Note: the PDK is modified. The flow below ran on IHP SG13G2 with a modified .lib file, in which the cells' delays, pin capacitances and power were randomly rescaled. The results are therefore not those of the original IHP SG13G2. The other PDK files (.lef, .gds, wire RC) are unchanged.

--- src/rtl/syscall_pkg.sv ---
// Shared service codes, FSM state encoding and the decimal power table for the syscall console.
package syscall_pkg;

  localparam logic [31:0] SYS_PRINT_INT  = 32'd1;
  localparam logic [31:0] SYS_PRINT_STR  = 32'd4;
  localparam logic [31:0] SYS_EXIT       = 32'd10;
  localparam logic [31:0] SYS_PRINT_CHAR = 32'd11;

  typedef enum logic [2:0] {
    IDLE,
    INT_DIGIT,
    STR_REQ,
    STR_WAIT,
    EMIT,
    DONE,
    HALTED
  } state_t;

  localparam logic [31:0] POW10 [10] = '{
    32'd1,
    32'd10,
    32'd100,
    32'd1000,
    32'd10000,
    32'd100000,
    32'd1000000,
    32'd10000000,
    32'd100000000,
    32'd1000000000
  };

endpackage

--- src/rtl/dec_digit_gen.sv ---
// Repeated-subtraction decimal digit generator, most significant digit first, one compare per cycle.
// A finished digit is held on digit_valid until digit_ready; leading zeros are skipped internally.
module dec_digit_gen
  import syscall_pkg::*;
(
  input  logic        clk,
  input  logic        reset,
  input  logic        start,
  input  logic [31:0] magnitude,
  output logic        digit_valid,
  input  logic        digit_ready,
  output logic [3:0]  digit,
  output logic        digit_last
);

  logic        running;
  logic        emitted;
  logic [31:0] mag;
  logic [3:0]  k;
  logic [3:0]  digit_q;
  logic        ge;
  logic        show;

  assign ge          = (mag >= POW10[k]);
  // Zero digits are shown once a significant digit has gone out, or at the units place.
  assign show        = running && !ge && ((digit_q != 4'd0) || emitted || (k == 4'd0));
  assign digit_valid = show;
  assign digit       = digit_q;
  assign digit_last  = (k == 4'd0);

  always_ff @(posedge clk or posedge reset) begin
    if (reset) begin
      running <= 1'b0;
      emitted <= 1'b0;
      mag     <= 32'd0;
      k       <= 4'd0;
      digit_q <= 4'd0;
    end else if (start) begin
      running <= 1'b1;
      emitted <= 1'b0;
      mag     <= magnitude;
      k       <= 4'd9;
      digit_q <= 4'd0;
    end else if (running) begin
      if (ge) begin
        mag     <= mag - POW10[k];
        digit_q <= digit_q + 4'd1;
      end else if (show) begin
        if (digit_ready) begin
          emitted <= 1'b1;
          digit_q <= 4'd0;
          if (k == 4'd0) begin
            running <= 1'b0;
          end else begin
            k <= k - 4'd1;
          end
        end
      end else begin
        digit_q <= 4'd0;
        k       <= k - 4'd1;
      end
    end
  end

endmodule

--- src/rtl/syscall_console.sv ---
// Syscall service FSM: prints ints, strings and chars to a valid/ready byte stream, halts on exit.
// Stalls the pipeline for the whole service; memory reads and char output each wait on their handshake.
module syscall_console
  import syscall_pkg::*;
#(
  parameter int MAX_STR_LEN = 256
) (
  input  logic        clk,
  input  logic        reset,
  input  logic        syscall_control,
  input  logic [31:0] v0,
  input  logic [31:0] a0,
  output logic        stall,
  output logic        mem_req,
  output logic [31:0] mem_addr,
  input  logic [7:0]  mem_rdata,
  input  logic        mem_ack,
  output logic [7:0]  char_data,
  output logic        char_valid,
  input  logic        char_ready,
  output logic        stat_control
);

  state_t      state;
  state_t      state_nx;
  state_t      ret;
  state_t      ret_nx;
  logic [31:0] ptr_nx;
  logic [31:0] count;
  logic [31:0] count_nx;
  logic [7:0]  byte_nx;

  logic        gen_start;
  logic        gen_valid;
  logic        gen_ready;
  logic        gen_last;
  logic [3:0]  gen_digit;
  logic [31:0] mag;

  // Negation as unsigned keeps -2^31 representable as 2^31.
  assign mag       = a0[31] ? (32'd0 - a0) : a0;
  assign gen_ready = (state == INT_DIGIT);

  assign stall = ((state == IDLE) && syscall_control) ||
                 ((state != IDLE) && (state != DONE));

  dec_digit_gen u_digits (
    .clk         (clk),
    .reset       (reset),
    .start       (gen_start),
    .magnitude   (mag),
    .digit_valid (gen_valid),
    .digit_ready (gen_ready),
    .digit       (gen_digit),
    .digit_last  (gen_last)
  );

  always_ff @(posedge clk or posedge reset) begin
    if (reset) begin
      state        <= IDLE;
      ret          <= IDLE;
      mem_addr     <= 32'd0;
      count        <= 32'd0;
      char_data    <= 8'd0;
      char_valid   <= 1'b0;
      mem_req      <= 1'b0;
      stat_control <= 1'b0;
    end else begin
      state        <= state_nx;
      ret          <= ret_nx;
      mem_addr     <= ptr_nx;
      count        <= count_nx;
      char_data    <= byte_nx;
      char_valid   <= (state_nx == EMIT);
      mem_req      <= (state_nx == STR_REQ) || (state_nx == STR_WAIT);
      stat_control <= stat_control || (state_nx == HALTED);
    end
  end

  always_comb begin
    state_nx  = state;
    ret_nx    = ret;
    ptr_nx    = mem_addr;
    count_nx  = count;
    byte_nx   = char_data;
    gen_start = 1'b0;

    case (state)
      IDLE: begin
        if (syscall_control) begin
          case (v0)
            SYS_PRINT_INT: begin
              gen_start = 1'b1;
              if (a0[31]) begin
                state_nx = EMIT;
                byte_nx  = 8'h2D;
                ret_nx   = INT_DIGIT;
              end else begin
                state_nx = INT_DIGIT;
              end
            end
            SYS_PRINT_STR: begin
              ptr_nx   = a0;
              count_nx = 32'd0;
              state_nx = STR_REQ;
            end
            SYS_PRINT_CHAR: begin
              state_nx = EMIT;
              byte_nx  = a0[7:0];
              ret_nx   = DONE;
            end
            SYS_EXIT: state_nx = HALTED;
            default:  state_nx = DONE;
          endcase
        end
      end

      INT_DIGIT: begin
        if (gen_valid) begin
          state_nx = EMIT;
          byte_nx  = 8'h30 + {4'd0, gen_digit};
          ret_nx   = gen_last ? DONE : INT_DIGIT;
        end
      end

      STR_REQ: state_nx = STR_WAIT;

      STR_WAIT: begin
        if (mem_ack) begin
          // The byte at the length limit is still fetched, then dropped.
          if ((mem_rdata == 8'd0) || (count == 32'(MAX_STR_LEN))) begin
            state_nx = DONE;
          end else begin
            state_nx = EMIT;
            byte_nx  = mem_rdata;
            ret_nx   = STR_REQ;
            ptr_nx   = mem_addr + 32'd1;
            count_nx = count + 32'd1;
          end
        end
      end

      EMIT: begin
        if (char_ready) begin
          state_nx = ret;
        end
      end

      DONE:    state_nx = IDLE;
      HALTED:  state_nx = HALTED;
      default: state_nx = IDLE;
    endcase
  end

endmodule

--- config.mk ---
export PLATFORM = ihp-sg13g2
export DESIGN_NAME = syscall_console
export DESIGN_NICKNAME = d
export VERILOG_FILES = /design/src/rtl/syscall_pkg.sv /design/src/rtl/dec_digit_gen.sv /design/src/rtl/syscall_console.sv
export SDC_FILE = /design/constraint.sdc
export NUM_CORES = 1
export LEC_CHECK = 0
export ABC_AREA = 1
export BUFFER_PORTS_ARGS = -buffer_cell sg13g2_buf_2
export CAP_MARGIN = 20
export CORE_UTILIZATION = 50
export CTS_BUF_LIST = sg13g2_buf_8
export DETAILED_ROUTE_END_ITERATION = 10
export LIB_FILES = /design/modified/sg13g2_stdcell_typ_1p20V_25C.lib
export PLACE_DENSITY = 0.82
export REMOVE_ABC_BUFFERS = 1
export SYNTH_ARGS = -nofsm -noshare
export SYNTH_HDL_FRONTEND = slang
export SYNTH_SLANG_ARGS = --single-unit
export TNS_END_PERCENT = 5
--- constraint.sdc ---
create_clock -name clk -period 3.2 [get_ports clk]
set_clock_uncertainty 0.1 [all_clocks]
set_input_delay 0.16 -clock clk [delete_from_list [all_inputs] [get_ports clk]]
set_output_delay 0.16 -clock clk [all_outputs]
set_load 0.005 [all_outputs]
--- ihp-sg13g2_excerpts/config.mk ---
# Excerpt of ihp-sg13g2/config.mk
# A value set with ?= is a default, which the design's own settings replace.
export DONT_USE_CELLS += \
sg13g2_lgcp_1 \
sg13g2_sighold \
sg13g2_slgcp_1 \
sg13g2_dfrbp_2
export IO_PLACER_V ?= Metal2
export IO_PLACER_H ?= Metal3
export MIN_ROUTING_LAYER    ?= Metal2
export MAX_ROUTING_LAYER    ?= Metal5
--- ihp-sg13g2_excerpts/tech.lef ---
# Excerpt of ihp-sg13g2/lef/sg13g2_tech.lef
LAYER Metal1
  TYPE ROUTING ;
  DIRECTION HORIZONTAL ;
  PITCH 0.42 ;
  WIDTH 0.16 ;
END Metal1
LAYER Metal2
  TYPE ROUTING ;
  DIRECTION VERTICAL ;
  PITCH 0.48 ;
  WIDTH 0.20 ;
END Metal2
LAYER Metal3
  TYPE ROUTING ;
  DIRECTION HORIZONTAL ;
  PITCH 0.42 ;
  WIDTH 0.20 ;
END Metal3
LAYER Metal4
  TYPE ROUTING ;
  DIRECTION VERTICAL ;
  PITCH 0.48 ;
  WIDTH 0.20 ;
END Metal4
LAYER Metal5
  TYPE ROUTING ;
  DIRECTION HORIZONTAL ;
  PITCH 0.42 ;
  WIDTH 0.20 ;
END Metal5
# Excerpt of ihp-sg13g2/lef/sg13g2_stdcell.lef
SITE CoreSite
  CLASS CORE ;
  SIZE 0.48 BY 3.78 ;
END CoreSite
--- ihp-sg13g2_excerpts/setRC.tcl ---
# Excerpt of ihp-sg13g2/setRC.tcl
# kohm/um and pF/um, for estimates until the routed wires are extracted.
set_layer_rc -layer Metal2 -resistance 2.53519E-03 -capacitance 1.69121E-04
set_layer_rc -layer Metal3 -resistance 1.54329E-03 -capacitance 1.82832E-04
set_layer_rc -layer Metal4 -resistance 6.31424E-04 -capacitance 1.66454E-04
set_layer_rc -layer Metal5 -resistance 6.84051E-04 -capacitance 8.57431E-05
set_wire_rc -signal -resistance 2.07259E-03 -capacitance 1.73072E-04
set_wire_rc -clock -resistance 2.48603E-03 -capacitance 1.44812E-04
--- ihp-sg13g2_excerpts/modified/cells.lib ---
/* Modified .lib (not the original IHP SG13G2 values) */
/* Excerpt of the modified library that the flow read. Cells: for some kinds of gate, the type with
   the most total area after synthesis (run 1). Some cells of the worst setup path after layout (run
   1) are included. Some of that path's arcs have their delay table, with only the index points near
   the path's slews and loads. Where several tables fit an arc's edges, the slowest sets its delay;
   tables that set no delay on this path are left out. Further tables are examples, with their first
   few index points only. Everything else is left out. */
/* /design/modified/sg13g2_stdcell_typ_1p20V_25C.lib (modified) */
library (sg13g2_stdcell_typ_1p20V_25C) {
  delay_model : table_lookup;
  capacitive_load_unit (1,pf);
  leakage_power_unit : "1pW";
  time_unit : "1ns";
  voltage_unit : "1V";
  nom_voltage : 1.2;
  power_lut_template (POWER_7x7ds1) {
    variable_1 : input_transition_time;
    variable_2 : total_output_net_capacitance;
  }
  lu_table_template (TIMING_DELAY_7x7ds1) {
    variable_1 : input_net_transition;
    variable_2 : total_output_net_capacitance;
  }
  power_lut_template (passive_POWER_7x1ds1) {
    variable_1 : input_transition_time;
  }
  cell (sg13g2_a21oi_1) {
    area : 9.072;
    cell_leakage_power : 140.807;
    pin (Y) {
      direction : "output";
      function : "!((A1*A2)+B1)";
      timing () {
        related_pin : "A1";
        timing_sense : negative_unate;
        timing_type : combinational;
        cell_rise (TIMING_DELAY_7x7ds1) {
          index_1 ("0.0186, 0.0966, 0.174");
          index_2 ("0.001, 0.0234, 0.039");
          values ( \
            "0.0717726, 0.273416, 0.411166", \
            "0.111151, 0.323078, 0.461477", \
            "0.132707, 0.364832, 0.504992" \
          );
        }
      }
    }
    pin (A1) {
      direction : "input";
      capacitance : 0.00289336;
    }
    pin (A2) {
      direction : "input";
      capacitance : 0.00292751;
    }
    pin (B1) {
      direction : "input";
      capacitance : 0.00276316;
    }
  }
  cell (sg13g2_and2_1) {
    area : 9.072;
    cell_leakage_power : 144.491;
    pin (X) {
      direction : "output";
      function : "(A*B)";
      timing () {
        related_pin : "A";
        timing_sense : positive_unate;
        timing_type : combinational;
        cell_rise (TIMING_DELAY_7x7ds1) {
          index_1 ("0.0186, 0.0966, 0.174");
          index_2 ("0.001, 0.0234");
          values ( \
            "0.0888387, 0.18101", \
            "0.131973, 0.225448", \
            "0.160279, 0.254861" \
          );
        }
      }
    }
    pin (A) {
      direction : "input";
      capacitance : 0.00221203;
    }
    pin (B) {
      direction : "input";
      capacitance : 0.00220642;
    }
  }
  cell (sg13g2_buf_16) {
    area : 45.36;
    cell_leakage_power : 1759.45;
    pin (X) {
      direction : "output";
      function : "A";
    }
    pin (A) {
      direction : "input";
      capacitance : 0.0185844;
    }
  }
  cell (sg13g2_buf_2) {
    area : 9.072;
    pin (X) {
      direction : "output";
      function : "A";
      timing () {
        related_pin : "A";
        timing_sense : positive_unate;
        timing_type : combinational;
        cell_rise (TIMING_DELAY_7x7ds1) {
          index_1 ("0.0966, 0.174");
          index_2 ("0.001, 0.0468");
          values ( \
            "0.134652, 0.237201", \
            "0.169536, 0.274218" \
          );
        }
      }
    }
    pin (A) {
      direction : "input";
      capacitance : 0.00285499;
    }
  }
  cell (sg13g2_dfrbpq_1) {
    area : 48.9888;
    cell_leakage_power : 541.147;
    pin (Q) {
      direction : "output";
      function : "IQ";
      timing () {
        related_pin : "CLK";
        timing_sense : non_unate;
        timing_type : rising_edge;
        cell_rise (TIMING_DELAY_7x7ds1) {
          index_1 ("0.0186, 0.0966, 0.174");
          index_2 ("0.001, 0.0234");
          values ( \
            "0.221963, 0.31461", \
            "0.275314, 0.368777", \
            "0.311764, 0.405055" \
          );
        }
      }
    }
    pin (CLK) {
      direction : "input";
      capacitance : 0.0026035;
      internal_power () {
        rise_power (passive_POWER_7x1ds1) {
          index_1 ("0.0186, 0.0966");
          values ( \
            "0.0109363, 0.0105539" \
          );
        }
      }
    }
    pin (D) {
      direction : "input";
      capacitance : 0.00133444;
    }
    pin (RESET_B) {
      direction : "input";
      capacitance : 0.00478146;
    }
    ff (IQ,IQN) {
      clear : "RESET_B'";
      clocked_on : "CLK";
      next_state : "D";
    }
  }
  cell (sg13g2_inv_1) {
    area : 5.4432;
    cell_leakage_power : 81.2741;
    pin (Y) {
      direction : "output";
      function : "!(A)";
      timing () {
        related_pin : "A";
        timing_sense : negative_unate;
        timing_type : combinational;
        cell_rise (TIMING_DELAY_7x7ds1) {
          index_1 ("0.0186, 0.0966, 0.174");
          index_2 ("0.001, 0.0234, 0.039");
          values ( \
            "0.0252946, 0.104423, 0.157609", \
            "0.0489951, 0.156676, 0.211981", \
            "0.0608349, 0.198067, 0.259822" \
          );
        }
      }
      internal_power () {
        related_pin : "A";
        rise_power (POWER_7x7ds1) {
          index_1 ("0.0186, 0.0966");
          index_2 ("0.001, 0.0234");
          values ( \
            "0.00211053, 0.00271402", \
            "0.00210991, 0.00237808" \
          );
        }
      }
    }
    pin (A) {
      direction : "input";
      capacitance : 0.00312552;
    }
  }
  cell (sg13g2_mux2_1) {
    area : 18.144;
    cell_leakage_power : 305.46;
    pin (X) {
      direction : "output";
      function : "(!S*A0)+(S*A1)";
      timing () {
        related_pin : "A0";
        timing_sense : positive_unate;
        timing_type : combinational;
        cell_rise (TIMING_DELAY_7x7ds1) {
          index_1 ("0.0186, 0.0966, 0.174");
          index_2 ("0.001, 0.0234, 0.039");
          values ( \
            "0.0793178, 0.150218, 0.194784", \
            "0.114972, 0.186207, 0.23087", \
            "0.139235, 0.211366, 0.256173" \
          );
        }
      }
    }
    pin (A0) {
      direction : "input";
      capacitance : 0.00233566;
    }
    pin (A1) {
      direction : "input";
      capacitance : 0.00242307;
    }
    pin (S) {
      direction : "input";
      capacitance : 0.00424226;
    }
  }
  cell (sg13g2_nand2_1) {
    area : 7.2576;
    cell_leakage_power : 82.0581;
    pin (Y) {
      direction : "output";
      function : "!(A*B)";
      internal_power () {
        related_pin : "B";
        rise_power (POWER_7x7ds1) {
          index_1 ("0.0186, 0.0966, 0.174");
          index_2 ("0.001, 0.0234, 0.039");
          values ( \
            "0.00191815, 0.00206323, 0.00203896", \
            "0.00176814, 0.00192937, 0.00193448", \
            "0.00188254, 0.00186873, 0.00190522" \
          );
        }
      }
    }
    pin (A) {
      direction : "input";
      capacitance : 0.00227988;
    }
    pin (B) {
      direction : "input";
      capacitance : 0.00235271;
    }
  }
  cell (sg13g2_nand3_1) {
    area : 9.072;
    pin (Y) {
      direction : "output";
      function : "!(A*B*C)";
      timing () {
        related_pin : "B";
        timing_sense : negative_unate;
        timing_type : combinational;
        cell_fall (TIMING_DELAY_7x7ds1) {
          index_1 ("0.0186, 0.0966");
          index_2 ("0.001, 0.0234");
          values ( \
            "0.0554474, 0.196189", \
            "0.0824729, 0.231988" \
          );
        }
      }
    }
    pin (A) {
      direction : "input";
      capacitance : 0.00227502;
    }
    pin (B) {
      direction : "input";
      capacitance : 0.0023775;
    }
    pin (C) {
      direction : "input";
      capacitance : 0.00235354;
    }
  }
  cell (sg13g2_nor2_1) {
    area : 7.2576;
    cell_leakage_power : 63.0219;
    pin (Y) {
      direction : "output";
      function : "!(A+B)";
    }
    pin (A) {
      direction : "input";
      capacitance : 0.00282783;
    }
    pin (B) {
      direction : "input";
      capacitance : 0.00271473;
    }
  }
  cell (sg13g2_nor2_2) {
    area : 10.8864;
    pin (Y) {
      direction : "output";
      function : "!(A+B)";
      timing () {
        related_pin : "A";
        timing_sense : negative_unate;
        timing_type : combinational;
        cell_rise (TIMING_DELAY_7x7ds1) {
          index_1 ("0.0186, 0.0966");
          index_2 ("0.001, 0.0234");
          values ( \
            "0.0468796, 0.126382", \
            "0.0746464, 0.162909" \
          );
        }
      }
    }
    pin (A) {
      direction : "input";
      capacitance : 0.00539709;
    }
    pin (B) {
      direction : "input";
      capacitance : 0.00521202;
    }
  }
  cell (sg13g2_o21ai_1) {
    area : 9.072;
    cell_leakage_power : 110.177;
    pin (Y) {
      direction : "output";
      function : "!((A1+A2)*B1)";
      timing () {
        related_pin : "A2";
        timing_sense : negative_unate;
        timing_type : combinational;
        cell_rise (TIMING_DELAY_7x7ds1) {
          index_1 ("0.0186, 0.0966, 0.174");
          index_2 ("0.001, 0.0234");
          values ( \
            "0.101762, 0.376473", \
            "0.152941, 0.438466", \
            "0.188863, 0.499023" \
          );
        }
      }
    }
    pin (A1) {
      direction : "input";
      capacitance : 0.0032704;
    }
    pin (A2) {
      direction : "input";
      capacitance : 0.00324038;
    }
    pin (B1) {
      direction : "input";
      capacitance : 0.00311334;
    }
  }
  cell (sg13g2_or2_1) {
    area : 9.072;
    cell_leakage_power : 158.555;
    pin (X) {
      direction : "output";
      function : "(A+B)";
      timing () {
        related_pin : "A";
        timing_sense : positive_unate;
        timing_type : combinational;
        cell_rise (TIMING_DELAY_7x7ds1) {
          index_1 ("0.0186, 0.0966");
          index_2 ("0.001, 0.0234");
          values ( \
            "0.057494, 0.124788", \
            "0.095401, 0.163229" \
          );
        }
      }
    }
    pin (A) {
      direction : "input";
      capacitance : 0.00239469;
    }
    pin (B) {
      direction : "input";
      capacitance : 0.00222821;
    }
  }
  cell (sg13g2_xnor2_1) {
    area : 14.5152;
    cell_leakage_power : 255.145;
    pin (Y) {
      direction : "output";
      function : "!(A^B)";
      timing () {
        related_pin : "B";
        timing_sense : positive_unate;
        timing_type : combinational;
        when : "A";
        cell_fall (TIMING_DELAY_7x7ds1) {
          index_1 ("0.0186, 0.0966");
          index_2 ("0.001, 0.0234");
          values ( \
            "0.118701, 0.269263", \
            "0.171531, 0.326075" \
          );
        }
      }
    }
    pin (A) {
      direction : "input";
      capacitance : 0.004385;
    }
    pin (B) {
      direction : "input";
      capacitance : 0.00396888;
    }
  }
}
(results with the modified .lib)
### Use of the excerpt's cells after synthesis (run 1)

Cells by type:

| library cell | count | area (um^2) |
|---|---|---|
| dfrbpq_1 | 123 | 6,025.6 |
| nand2_1 | 300 | 2,177.3 |
| nand3_1 | 129 | 1,170.3 |
| inv_1 | 193 | 1,050.5 |
| nor2_1 | 127 | 921.7 |
| o21ai_1 | 90 | 816.5 |
| xnor2_1 | 29 | 420.9 |
| a21oi_1 | 33 | 299.4 |
| nor2_2 | 26 | 283.0 |
| buf_16 | 6 | 272.2 |
| mux2_1 | 5 | 90.7 |
| and2_1 | 4 | 36.3 |
| or2_1 | 3 | 27.2 |
| other types (22) | 255 | 2,759.7 |
| total | 1,323 | 16,351.3 |

### Slew, load and delay along the final worst setup path (run 1)

With extracted wires. A load is pins plus wire; the timer also models wire resistance, so a delay can differ from the table's value at that load.

| start of the path | value |
|---|---|
| kind | reg-to-reg |
| launch clock arrival | 0.4757 ns |

Arc by arc:

| library cell | timing arc | edges | wire delay to the input (ns) | input slew (ns) | output load (pF) | cell delay (ns) | arrival at the output (ns) |
|---|---|---|---|---|---|---|---|
| dfrbpq_1 | CLK -> Q | rise -> rise | 0.0000 | 0.0333 | 0.0084 | 0.2624 | 0.7381 |
| nand3_1 | B -> Y | rise -> fall | 0.0001 | 0.0622 | 0.0105 | 0.1321 | 0.8703 |
| nor2_2 | B -> Y | fall -> rise | 0.0001 | 0.1149 | 0.0188 | 0.1454 | 1.0158 |
| buf_2 | A -> X | rise -> rise | 0.0002 | 0.1262 | 0.0114 | 0.1714 | 1.1874 |
| nand2_2 | A -> Y | rise -> fall | 0.0002 | 0.0549 | 0.0187 | 0.0832 | 1.2708 |
| nor2_2 | A -> Y | fall -> rise | 0.0004 | 0.0853 | 0.0092 | 0.1024 | 1.3737 |
| nand2_2 | A -> Y | rise -> fall | 0.0001 | 0.0786 | 0.0091 | 0.0671 | 1.4409 |
| nor2_2 | B -> Y | fall -> rise | 0.0001 | 0.0569 | 0.0091 | 0.0812 | 1.5222 |
| nand2_2 | A -> Y | rise -> fall | 0.0000 | 0.0706 | 0.0107 | 0.0684 | 1.5906 |
| nor2_2 | B -> Y | fall -> rise | 0.0001 | 0.0559 | 0.0098 | 0.0835 | 1.6743 |
| nand2_2 | A -> Y | rise -> fall | 0.0001 | 0.0752 | 0.0129 | 0.0758 | 1.7501 |
| nor2_2 | A -> Y | fall -> rise | 0.0001 | 0.0641 | 0.0124 | 0.1059 | 1.8562 |
| (+10 left out) | -- | -- | -- | -- | -- | -- | -- |
| nand2_2 | A -> Y | rise -> fall | 0.0000 | 0.0702 | 0.0114 | 0.0701 | 2.6765 |
| nor2_2 | B -> Y | fall -> rise | 0.0001 | 0.0548 | 0.0082 | 0.0767 | 2.7533 |
| nand2_2 | A -> Y | rise -> fall | 0.0000 | 0.0662 | 0.0161 | 0.0808 | 2.8342 |
| nor2_2 | A -> Y | fall -> rise | 0.0002 | 0.0713 | 0.0090 | 0.0960 | 2.9303 |
| nand2_2 | A -> Y | rise -> fall | 0.0001 | 0.0712 | 0.0145 | 0.0785 | 3.0090 |
| nor2_2 | B -> Y | fall -> rise | 0.0002 | 0.0671 | 0.0115 | 0.0949 | 3.1041 |
| nand2_2 | A -> Y | rise -> fall | 0.0001 | 0.0832 | 0.0133 | 0.0796 | 3.1838 |
| nor2_2 | A -> Y | fall -> rise | 0.0001 | 0.0630 | 0.0090 | 0.0926 | 3.2766 |
| nand2_2 | A -> Y | rise -> fall | 0.0001 | 0.0700 | 0.0078 | 0.0608 | 3.3374 |
| xnor2_1 | B -> Y | fall -> fall | 0.0001 | 0.0473 | 0.0036 | 0.1558 | 3.4933 |
| o21ai_1 | A2 -> Y | fall -> rise | 0.0000 | 0.0821 | 0.0038 | 0.1785 | 3.6718 |
| o21ai_1 | B1 -> Y | rise -> fall | 0.0000 | 0.1742 | 0.0021 | 0.1204 | 3.7923 |

| at the end point | value |
|---|---|
| arrival time | 3.7923 ns |
| required time | 3.3864 ns |
| path slack | -0.4059 ns |

(results with the modified .lib)
==> results.sh, run 1 <==
export IMPL_fin_crit_ns=3.61
export IMPL_hold_path_end="mem_addr[6]$_DFFE_PP0P_"
export IMPL_fp_dieH_um=216
export IMPL_synth_seq_cells=123
export IMPL_tap_cells=0
export IMPL_finalPower_uw=9400
export IMPL_routed_wl_um=40100
export IMPL_drc=0
export IMPL_fin_ws_ns=-0.406
export IMPL_setup_violations=64
export IMPL_dp_hpwl_um=29900
export IMPL_clockRootBuffer="buf_8"
export IMPL_min_from="a0[6]"
export IMPL_top_level_ports=121
export IMPL_synth_area_mux_share_pct=0.555
export IMPL_p_leak_uw=0.916
export IMPL_syn_to_final_growth_pct=27.4
export IMPL_cpPeakStageDelay_ns=0.26
export IMPL_globalplace_congestion=0.567
export IMPL_place_ws_ns=-0.246
export IMPL_cts_buffer_depth=3
export IMPL_numPortBuffers=120
export IMPL_critPathRequiredTime_ns=3.39
export IMPL_grt_ovfl_total=0
export IMPL_rows=47
export IMPL_cts_tree="built"
export IMPL_synth_area_um2=16400
export IMPL_avgSynthCellArea_um2=12.4
export IMPL_synth_compound_area_share_pct=9.49
export IMPL_fin_nets=1800
export IMPL_synthSimpleGateAreaFrac_pct=38.8
export IMPL_diodes=0
export IMPL_critPathCaptureType="register"
export IMPL_synth_warnings=1
export IMPL_grt_usage_pct=11.3
export IMPL_insertion_delay_ns=0.48
export IMPL_die_area_um2=46600
export IMPL_yosysSeqAreaShare_pct=36.9
export IMPL_worstRegToRegCells=33
export IMPL_violations="max-fanout violations, negative setup slack"
export IMPL_hold_path_class="input port to register"
export IMPL_timing_setup_tns_ns=-15.73
export IMPL_start_util_pct=51.0
export IMPL_p_per_area_nw_per_um2=451
export IMPL_syn_inst=1323
export IMPL_grt_pass1_vias=9525
export IMPL_r2r_end="mem_addr[31]$_DFFE_PP0P_"
export IMPL_critPathArrivalTime_ns=3.79
export IMPL_drv_fanout=1
export IMPL_max_slew_margin_pct=81.1
export IMPL_r2r_setup_slack_ns=-0.41
export IMPL_path_clk_slew_ns=0.03
export IMPL_post_route_cell_area_um2=20800
export IMPL_placed_cell_area_um2=18100
export IMPL_drtAntennaViolNets=0
export IMPL_drtIter0Drc=671
export IMPL_dr_pass1_iters=5
export IMPL_antenna_found_initial=0
export IMPL_grt_pass1_wl_um=61400
export IMPL_fillerInstances=1625
export IMPL_post_route_period_util_pct=113
export IMPL_vias_per_cell=5.85
export IMPL_cpMaxStageDelayCell="dfrbpq_1"
export IMPL_status="complete, but fails checks"
export IMPL_start_kind="register"
export IMPL_grt_start_max_net_pins=17
export IMPL_crit_top_cell="nand2_2"
export IMPL_fp_dieW_um=216
export IMPL_h_tree_depth=5
export IMPL_yosys_cell_types_count=35
export IMPL_vias=10100
export IMPL_r2r_start="mem_addr[1]$_DFFE_PP0P_"
export IMPL_min_path_cells=3
export IMPL_hold_viol=0
export IMPL_fmax_mhz=277
export IMPL_vdd_ir_drop_max_mv=22.0
export IMPL_rsz0062_at_grt="yes"
export IMPL_critPathKind="register to register"
export IMPL_cp_max_fo=3
export IMPL_synth_comb_area_leader="simple AND/OR/NAND/NOR gates"
export IMPL_cap_violations=0
export IMPL_drive_gt1_share_pct=19.8
export IMPL_coreArea_um2=32100
export IMPL_worst_pin_slew_ns=0.473
export IMPL_numCtsBuffers=49
export IMPL_report_final_slew_viol_count=0
export IMPL_synth_xor_xnor_area_share_pct=3.55
export IMPL_wl_per_cell_um=23.2
export IMPL_clock_sinks=123
sequential cells by signal, indices dropped and copies added (netlist names):
signal and cells:
u_digits.mag 32, u_digits.k 4, char_valid 1, u_digits.emitted 1, char_data 8, count 32, stat_control 1, mem_req 1
ret 3, u_digits.digit 4, u_digits.running 1, state 3, mem_addr 32
how the worst max path moves through the flow:
stage,cells past startpoint,end,slack (ns),start
after global placement,32,u_digits.mag[30]$_DFFE_PP0P_,-0.11,a0[2]
after CTS,34,u_digits.mag[6]$_DFFE_PP0P_,-0.10,u_digits.k[0]$_DFFE_PP0P_
final,33,mem_addr[31]$_DFFE_PP0P_,-0.41,mem_addr[1]$_DFFE_PP0P_
after floorplan,10,u_digits.mag[11]$_DFFE_PP0P_,-0.12,v0[10]
after detailed placement,32,u_digits.mag[30]$_DFFE_PP0P_,-0.25,a0[2]
after global routing,33,mem_addr[31]$_DFFE_PP0P_,-0.68,mem_addr[0]$_DFFE_PP0P_
stage by stage:
step | std cells | hold WS, ns | utilization (%)
after floorplan | 1286 | 0.210 | -
after global placement | 1563 | 0.267 | 56.6
after detailed placement | 1563 | 0.276 | 56.6
after CTS | 1717 | 0.000119 | 64.0
after global routing | 1726 | 0.00679 | 65.0
final | 1726 | 0.0274 | 65.0
logic make-up (layout without fill, tap and decap cells):
group,Yosys count,count (layout)
AO/OA/AOI/OAI,156,156
XOR/XNOR,40,40
buffers and inverters,243,646
flip-flops,123,123
multiplexers,5,5
AND/OR/NAND/NOR,756,756
power breakdown:
group | internal [uW] | total [uW] | switching [uW]
Combinational | 2280 | 4490 | 2210
Clock | 1280 | 1830 | 548
Sequential | 2830 | 3080 | 253
Total | 6390 | 9400 | 3010
critical path, delay by kind of cell, from the launching register on:
family	cells	cell delay [ns]
flip-flops	1	0.26
buffers and inverters	1	0.17
XOR/XNOR	1	0.16
AO/OA/AOI/OAI	2	0.30
AND/OR/NAND/NOR	29	2.43
synthesized netlist by cell type:
master	count	area (um^2)
nand2_1	300	2180
inv_1	193	1050
nand3_1	129	1170
nor2_1	127	922
dfrbpq_1	123	6030
o21ai_1	90	816
nand2_2	43	468
nand2b_1	39	354
a21oi_1	33	299
xnor2_1	29	421
nor2_2	26	283
buf_1	24	174
a21o_1	22	279
nor3_1	21	191
nor4_1	17	185
nand4_1	16	174
nor2b_1	14	127
xor2_1	11	160
a221oi_1	10	145
inv_2	8	58.1
nand3b_1	8	102
buf_16	6	272
buf_8	5	118
mux2_1	5	90.7
and2_1	4	36.3
inv_4	4	43.5
or2_1	3	27.2
and3_1	2	25.4
buf_4	2	29.0
nand2b_2	2	29.0
nor2b_2	2	25.4
nor3_2	2	32.7
a22oi_1	1	10.8
inv_8	1	18.1
or2_2	1	10.9
routing by layer:
layer   part of all wire [%]  vias up  track usage, %  wire length, um
Metal1                     -     5115               -                -
Metal2                    50     4495            28.4            20000
Metal3                    43      480            17.3            17100
Metal4                   7.1        5           0.494             2860
Metal5                 0.052        -               0               21
layout make-up:
class	instances	area (um^2)	share of cell area [%]
Sequential cell	123	6030	29.0
Clock inverter	5	27.2	0.131
Timing Repair Buffer	386	3750	18.0
Multi-Input combinational cell	957	8690	41.7
Inverter	206	1180	5.64
Clock buffer	49	1160	5.55
what timing repair did:
action                                  4_1_cts  5_1_grt
setup buffers                                64       18
endpoints found under the setup margin       54       89
hold endpoints to repair                     33        0
hold buffers                                 36        0
resized for setup                            30       42
pin swaps                                    10       18
cell usage in the layout, fill, tap and decap left out, types with 3 or more instances in the layout:
| cell | synthesis | final |
|---|---|---|
| xnor2_1 | 29 | 29 |
| or2_1 | 3 | 3 |
| o21ai_1 | 90 | 90 |
| dfrbpq_1 | 123 | 118 |
| nand2b_2 | 2 | 3 |
| dfrbpq_2 | 0 | 5 |
| nand3b_1 | 8 | 8 |
| nor2b_1 | 14 | 13 |
| nor2_1 | 127 | 120 |
| nand3_1 | 129 | 129 |
| a21oi_1 | 33 | 31 |
| inv_4 | 4 | 5 |
| inv_2 | 8 | 8 |
| inv_1 | 193 | 197 |
| nand2_2 | 43 | 61 |
| nand2b_1 | 39 | 38 |
| nand4_1 | 16 | 16 |
| buf_8 | 5 | 68 |
| a21o_1 | 22 | 22 |
| buf_1 | 24 | 183 |
| dlygate4sd3_1 | 0 | 36 |
| mux2_1 | 5 | 5 |
| buf_2 | 0 | 145 |
| a221oi_1 | 10 | 10 |
| nor2b_2 | 2 | 3 |
| nand2_1 | 300 | 282 |
| nor2_2 | 26 | 33 |
| nor3_1 | 21 | 20 |
| nor4_1 | 17 | 16 |
| xor2_1 | 11 | 11 |
| and2_1 | 4 | 4 |
| nor3_2 | 2 | 3 |
(Power assumes the default switching activity.)
==> run 2: changes to the inputs <==
--- a/config.mk
+++ b/config.mk
@@ -8,12 +8,15 @@
 export ABC_AREA = 1
 export BUFFER_PORTS_ARGS = -buffer_cell sg13g2_buf_2
 export CAP_MARGIN = 20
+export CORE_MARGIN = 20
 export CORE_UTILIZATION = 50
 export CTS_BUF_LIST = sg13g2_buf_8
+export CTS_CLUSTER_DIAMETER = 150
 export DETAILED_ROUTE_END_ITERATION = 10
 export LIB_FILES = /design/modified/sg13g2_stdcell_typ_1p20V_25C.lib
 export PLACE_DENSITY = 0.82
 export REMOVE_ABC_BUFFERS = 1
+export SETUP_SLACK_MARGIN = 0.5
 export SYNTH_ARGS = -nofsm -noshare
 export SYNTH_HDL_FRONTEND = slang
 export SYNTH_SLANG_ARGS = --single-unit
(results with the modified .lib)
==> run 2 against run 1 <==
Wire length grew 11%. Total power up 7.3%. Design area rose by 4.1%. Count of clock-buffer cells in the layout is the same. Global-route usage up 0.31 points. Combinational power rose by 15%. Critical path depth is 5 lower. Critical path type unchanged. Via count increased by 7.2%. The run still ends with max-fanout violations, negative setup slack unresolved. Clock power hardly changed. First-iteration DRC count up 30%. Critical endpoint is now mem_addr[3]$_DFFE_PP0P_. Maximum frequency shrank 14%. Die area up 4.7%. Largest power group unchanged.
==> results.sh, run 2 (synthesis gave the netlist of run 1 again) <==
export IMPL_top_regs="count (32), mem_addr (32), u_digits.mag (32)"
export IMPL_die_area_um2=48800
export IMPL_dp_hpwl_um=30300
export IMPL_cts_buffer_depth=3
export IMPL_fin_nets=1879
export IMPL_status="complete, but fails checks"
export IMPL_globalplace_congestion=0.554
export IMPL_fin_ws_ns=-1.01
export IMPL_vdd_ir_drop_max_mv=12.8
export IMPL_p_comb_share_pct=51.2
export IMPL_layout_commonest_cell="nand2_1"
export IMPL_netSwitchingFraction_pct=32.8
export IMPL_post_route_cell_area_um2=21700
export IMPL_drive_gt1_share_pct=22.4
export IMPL_clkPwrFrac_pct=18.3
export IMPL_start_util_pct=51.0
export IMPL_post_route_period_util_pct=132
export IMPL_drtAntennaViolNets=0
export IMPL_numCtsBuffers=49
export IMPL_seq_power_share_pct=30.5
export IMPL_syn_to_final_growth_pct=32.7
export IMPL_antenna_found_initial=0
export IMPL_clockRootBuffer="buf_8"
export IMPL_top_level_ports=121
export IMPL_grt_usage_pct=11.6
export IMPL_routed_wl_um=44400
export IMPL_fmax_mhz=237
export IMPL_timing_setup_tns_ns=-26.58
export IMPL_grt_pass1_vias=9988
export IMPL_diodes=0
export IMPL_fp_dieW_um=221
export IMPL_drc=0
export IMPL_cp_max_fo=2
export IMPL_report_final_slew_viol_count=0
export IMPL_cap_violations=0
export IMPL_setup_violations=64
export IMPL_p_leak_uw=0.881
export IMPL_critPathCaptureType="register"
export IMPL_mostFrequentLayoutCells="nand2_1 (262), buf_1 (256), inv_1 (181), buf_2 (151), nand3_1 (129)"
export IMPL_violations="max-fanout violations, negative setup slack"
export IMPL_dr_pass1_iters=5
export IMPL_cts_tree="built"
export IMPL_fp_dieH_um=221
export IMPL_numPortBuffers=120
export IMPL_rsz0062_at_grt="yes"
export IMPL_path_clk_slew_ns=0.04
export IMPL_tap_cells=0
export IMPL_placed_cell_area_um2=18200
export IMPL_p_int_uw=6780
export IMPL_rows=47
export IMPL_grt_ovfl_total=0
export IMPL_crit_top_cell="buf_1"
export IMPL_switchingPower_uw=3310
export IMPL_coreArea_um2=32100
export IMPL_insertion_delay_ns=0.49
export IMPL_vias=10800
export IMPL_fin_crit_ns=4.21
export IMPL_worst_pin_slew_ns=0.429
export IMPL_critPathArrivalTime_ns=4.37
export IMPL_critPathRequiredTime_ns=3.36
export IMPL_hold_path_class="input port to register"
export IMPL_wl_per_cell_um=24.6
export IMPL_drtIter0Drc=873
export IMPL_start_kind="register"
export IMPL_clock_sinks=123
export IMPL_grt_pass1_wl_um=65600
export IMPL_critPathKind="register to register"
export IMPL_h_tree_depth=5
export IMPL_drv_fanout=1
export IMPL_fillerInstances=1553
export IMPL_cpPeakStageDelay_ns=0.27
export IMPL_cpMaxStageDelayCell="dfrbpq_1"
export IMPL_hold_viol=0
export IMPL_max_slew_margin_pct=82.9
export IMPL_grt_start_max_net_pins=17
export IMPL_p_per_area_nw_per_um2=465
export IMPL_vias_per_cell=6.00
[run 2: cell count changes in the layout (fill, tap and decap cells not counted), sizes merged]
cell	delta
buf	+80
dlygate4sd3	-1
[run 2: repair_timing]
action	CTS	global route
resized for setup	73	82
hold buffers	35	0
endpoints found under the hold margin	33	0
setup buffers	135	11
setup endpoints to repair	107	110
pin swaps	23	36
[run 2: cell type report]
cell class / instances / area (um^2) / share of cell area [%]
clock buffers: 49 / 1160 / 5.33
clock inverters: 5 / 27.2 / 0.125
inverters: 206 / 1220 / 5.62
multi-input cells: 957 / 8800 / 40.5
flip-flops and latches: 123 / 6050 / 27.9
repair buffers: 465 / 4450 / 20.5
[run 2: critical path, delay by kind of cell (launching register included)]
family	cells	cell delay [ns]
AO/OA/AOI/OAI	1	0.22
XOR/XNOR	1	0.17
buffers and inverters	25	3.13
flip-flops	1	0.27
AND/OR/NAND/NOR	1	0.11
[run 2: per-stage QoR]
stage	util [%]	setup WS (ns)	total power, uW	std cells	hold slack, ns
2_1_floorplan	-	-0.125	5480	1286	0.210
3_3_place_gp	56.8	-0.119	6690	1570	0.268
3_5_place_dp	56.8	-0.320	6820	1570	0.272
4_1_cts	66.1	-0.226	9460	1794	0.0000364
5_1_grt	67.7	-1.06	10600	1805	0.0523
6_report	67.7	-1.01	10100	1805	0.0586
[run 2: power groups by stage]
stage               combinational (uW)  sequential (uW)  clock [uW]
finish                            5160             3080        1840
CTS                               4560             3070        1830
global route                      5610             3120        1910
global placement                  3620             3070           0
detailed placement                3750             3080           0
floorplan                         2440             3040           0
[run 2: final timing paths]
kind	from	to	slack, ns	depth (start not counted)
max	mem_addr[0]$_DFFE_PP0P_	mem_addr[3]$_DFFE_PP0P_	-1.01	28
min	mem_rdata[4]	char_data[4]$_DFFE_PP0P_	0.06	5
max reg2reg	mem_addr[0]$_DFFE_PP0P_	mem_addr[3]$_DFFE_PP0P_	-1.01	28
min reg2reg	ret[1]$_DFFE_PP0P_	ret[1]$_DFFE_PP0P_	0.29	2
max in group asynchronous	reset	char_valid$_DFF_PP0_	1.84	5
min in group asynchronous	reset	mem_addr[18]$_DFFE_PP0P_	0.09	2
[run 2: metal layers]
| metal | track usage, % | vias up | wire, um |
|---|---|---|---|
| Metal5 | 0 | - | 62 |
| Metal4 | 1.53 | 12 | 4710 |
| Metal3 | 16.9 | 664 | 17800 |
| Metal2 | 29.4 | 4887 | 21800 |
| Metal1 | - | 5260 | - |
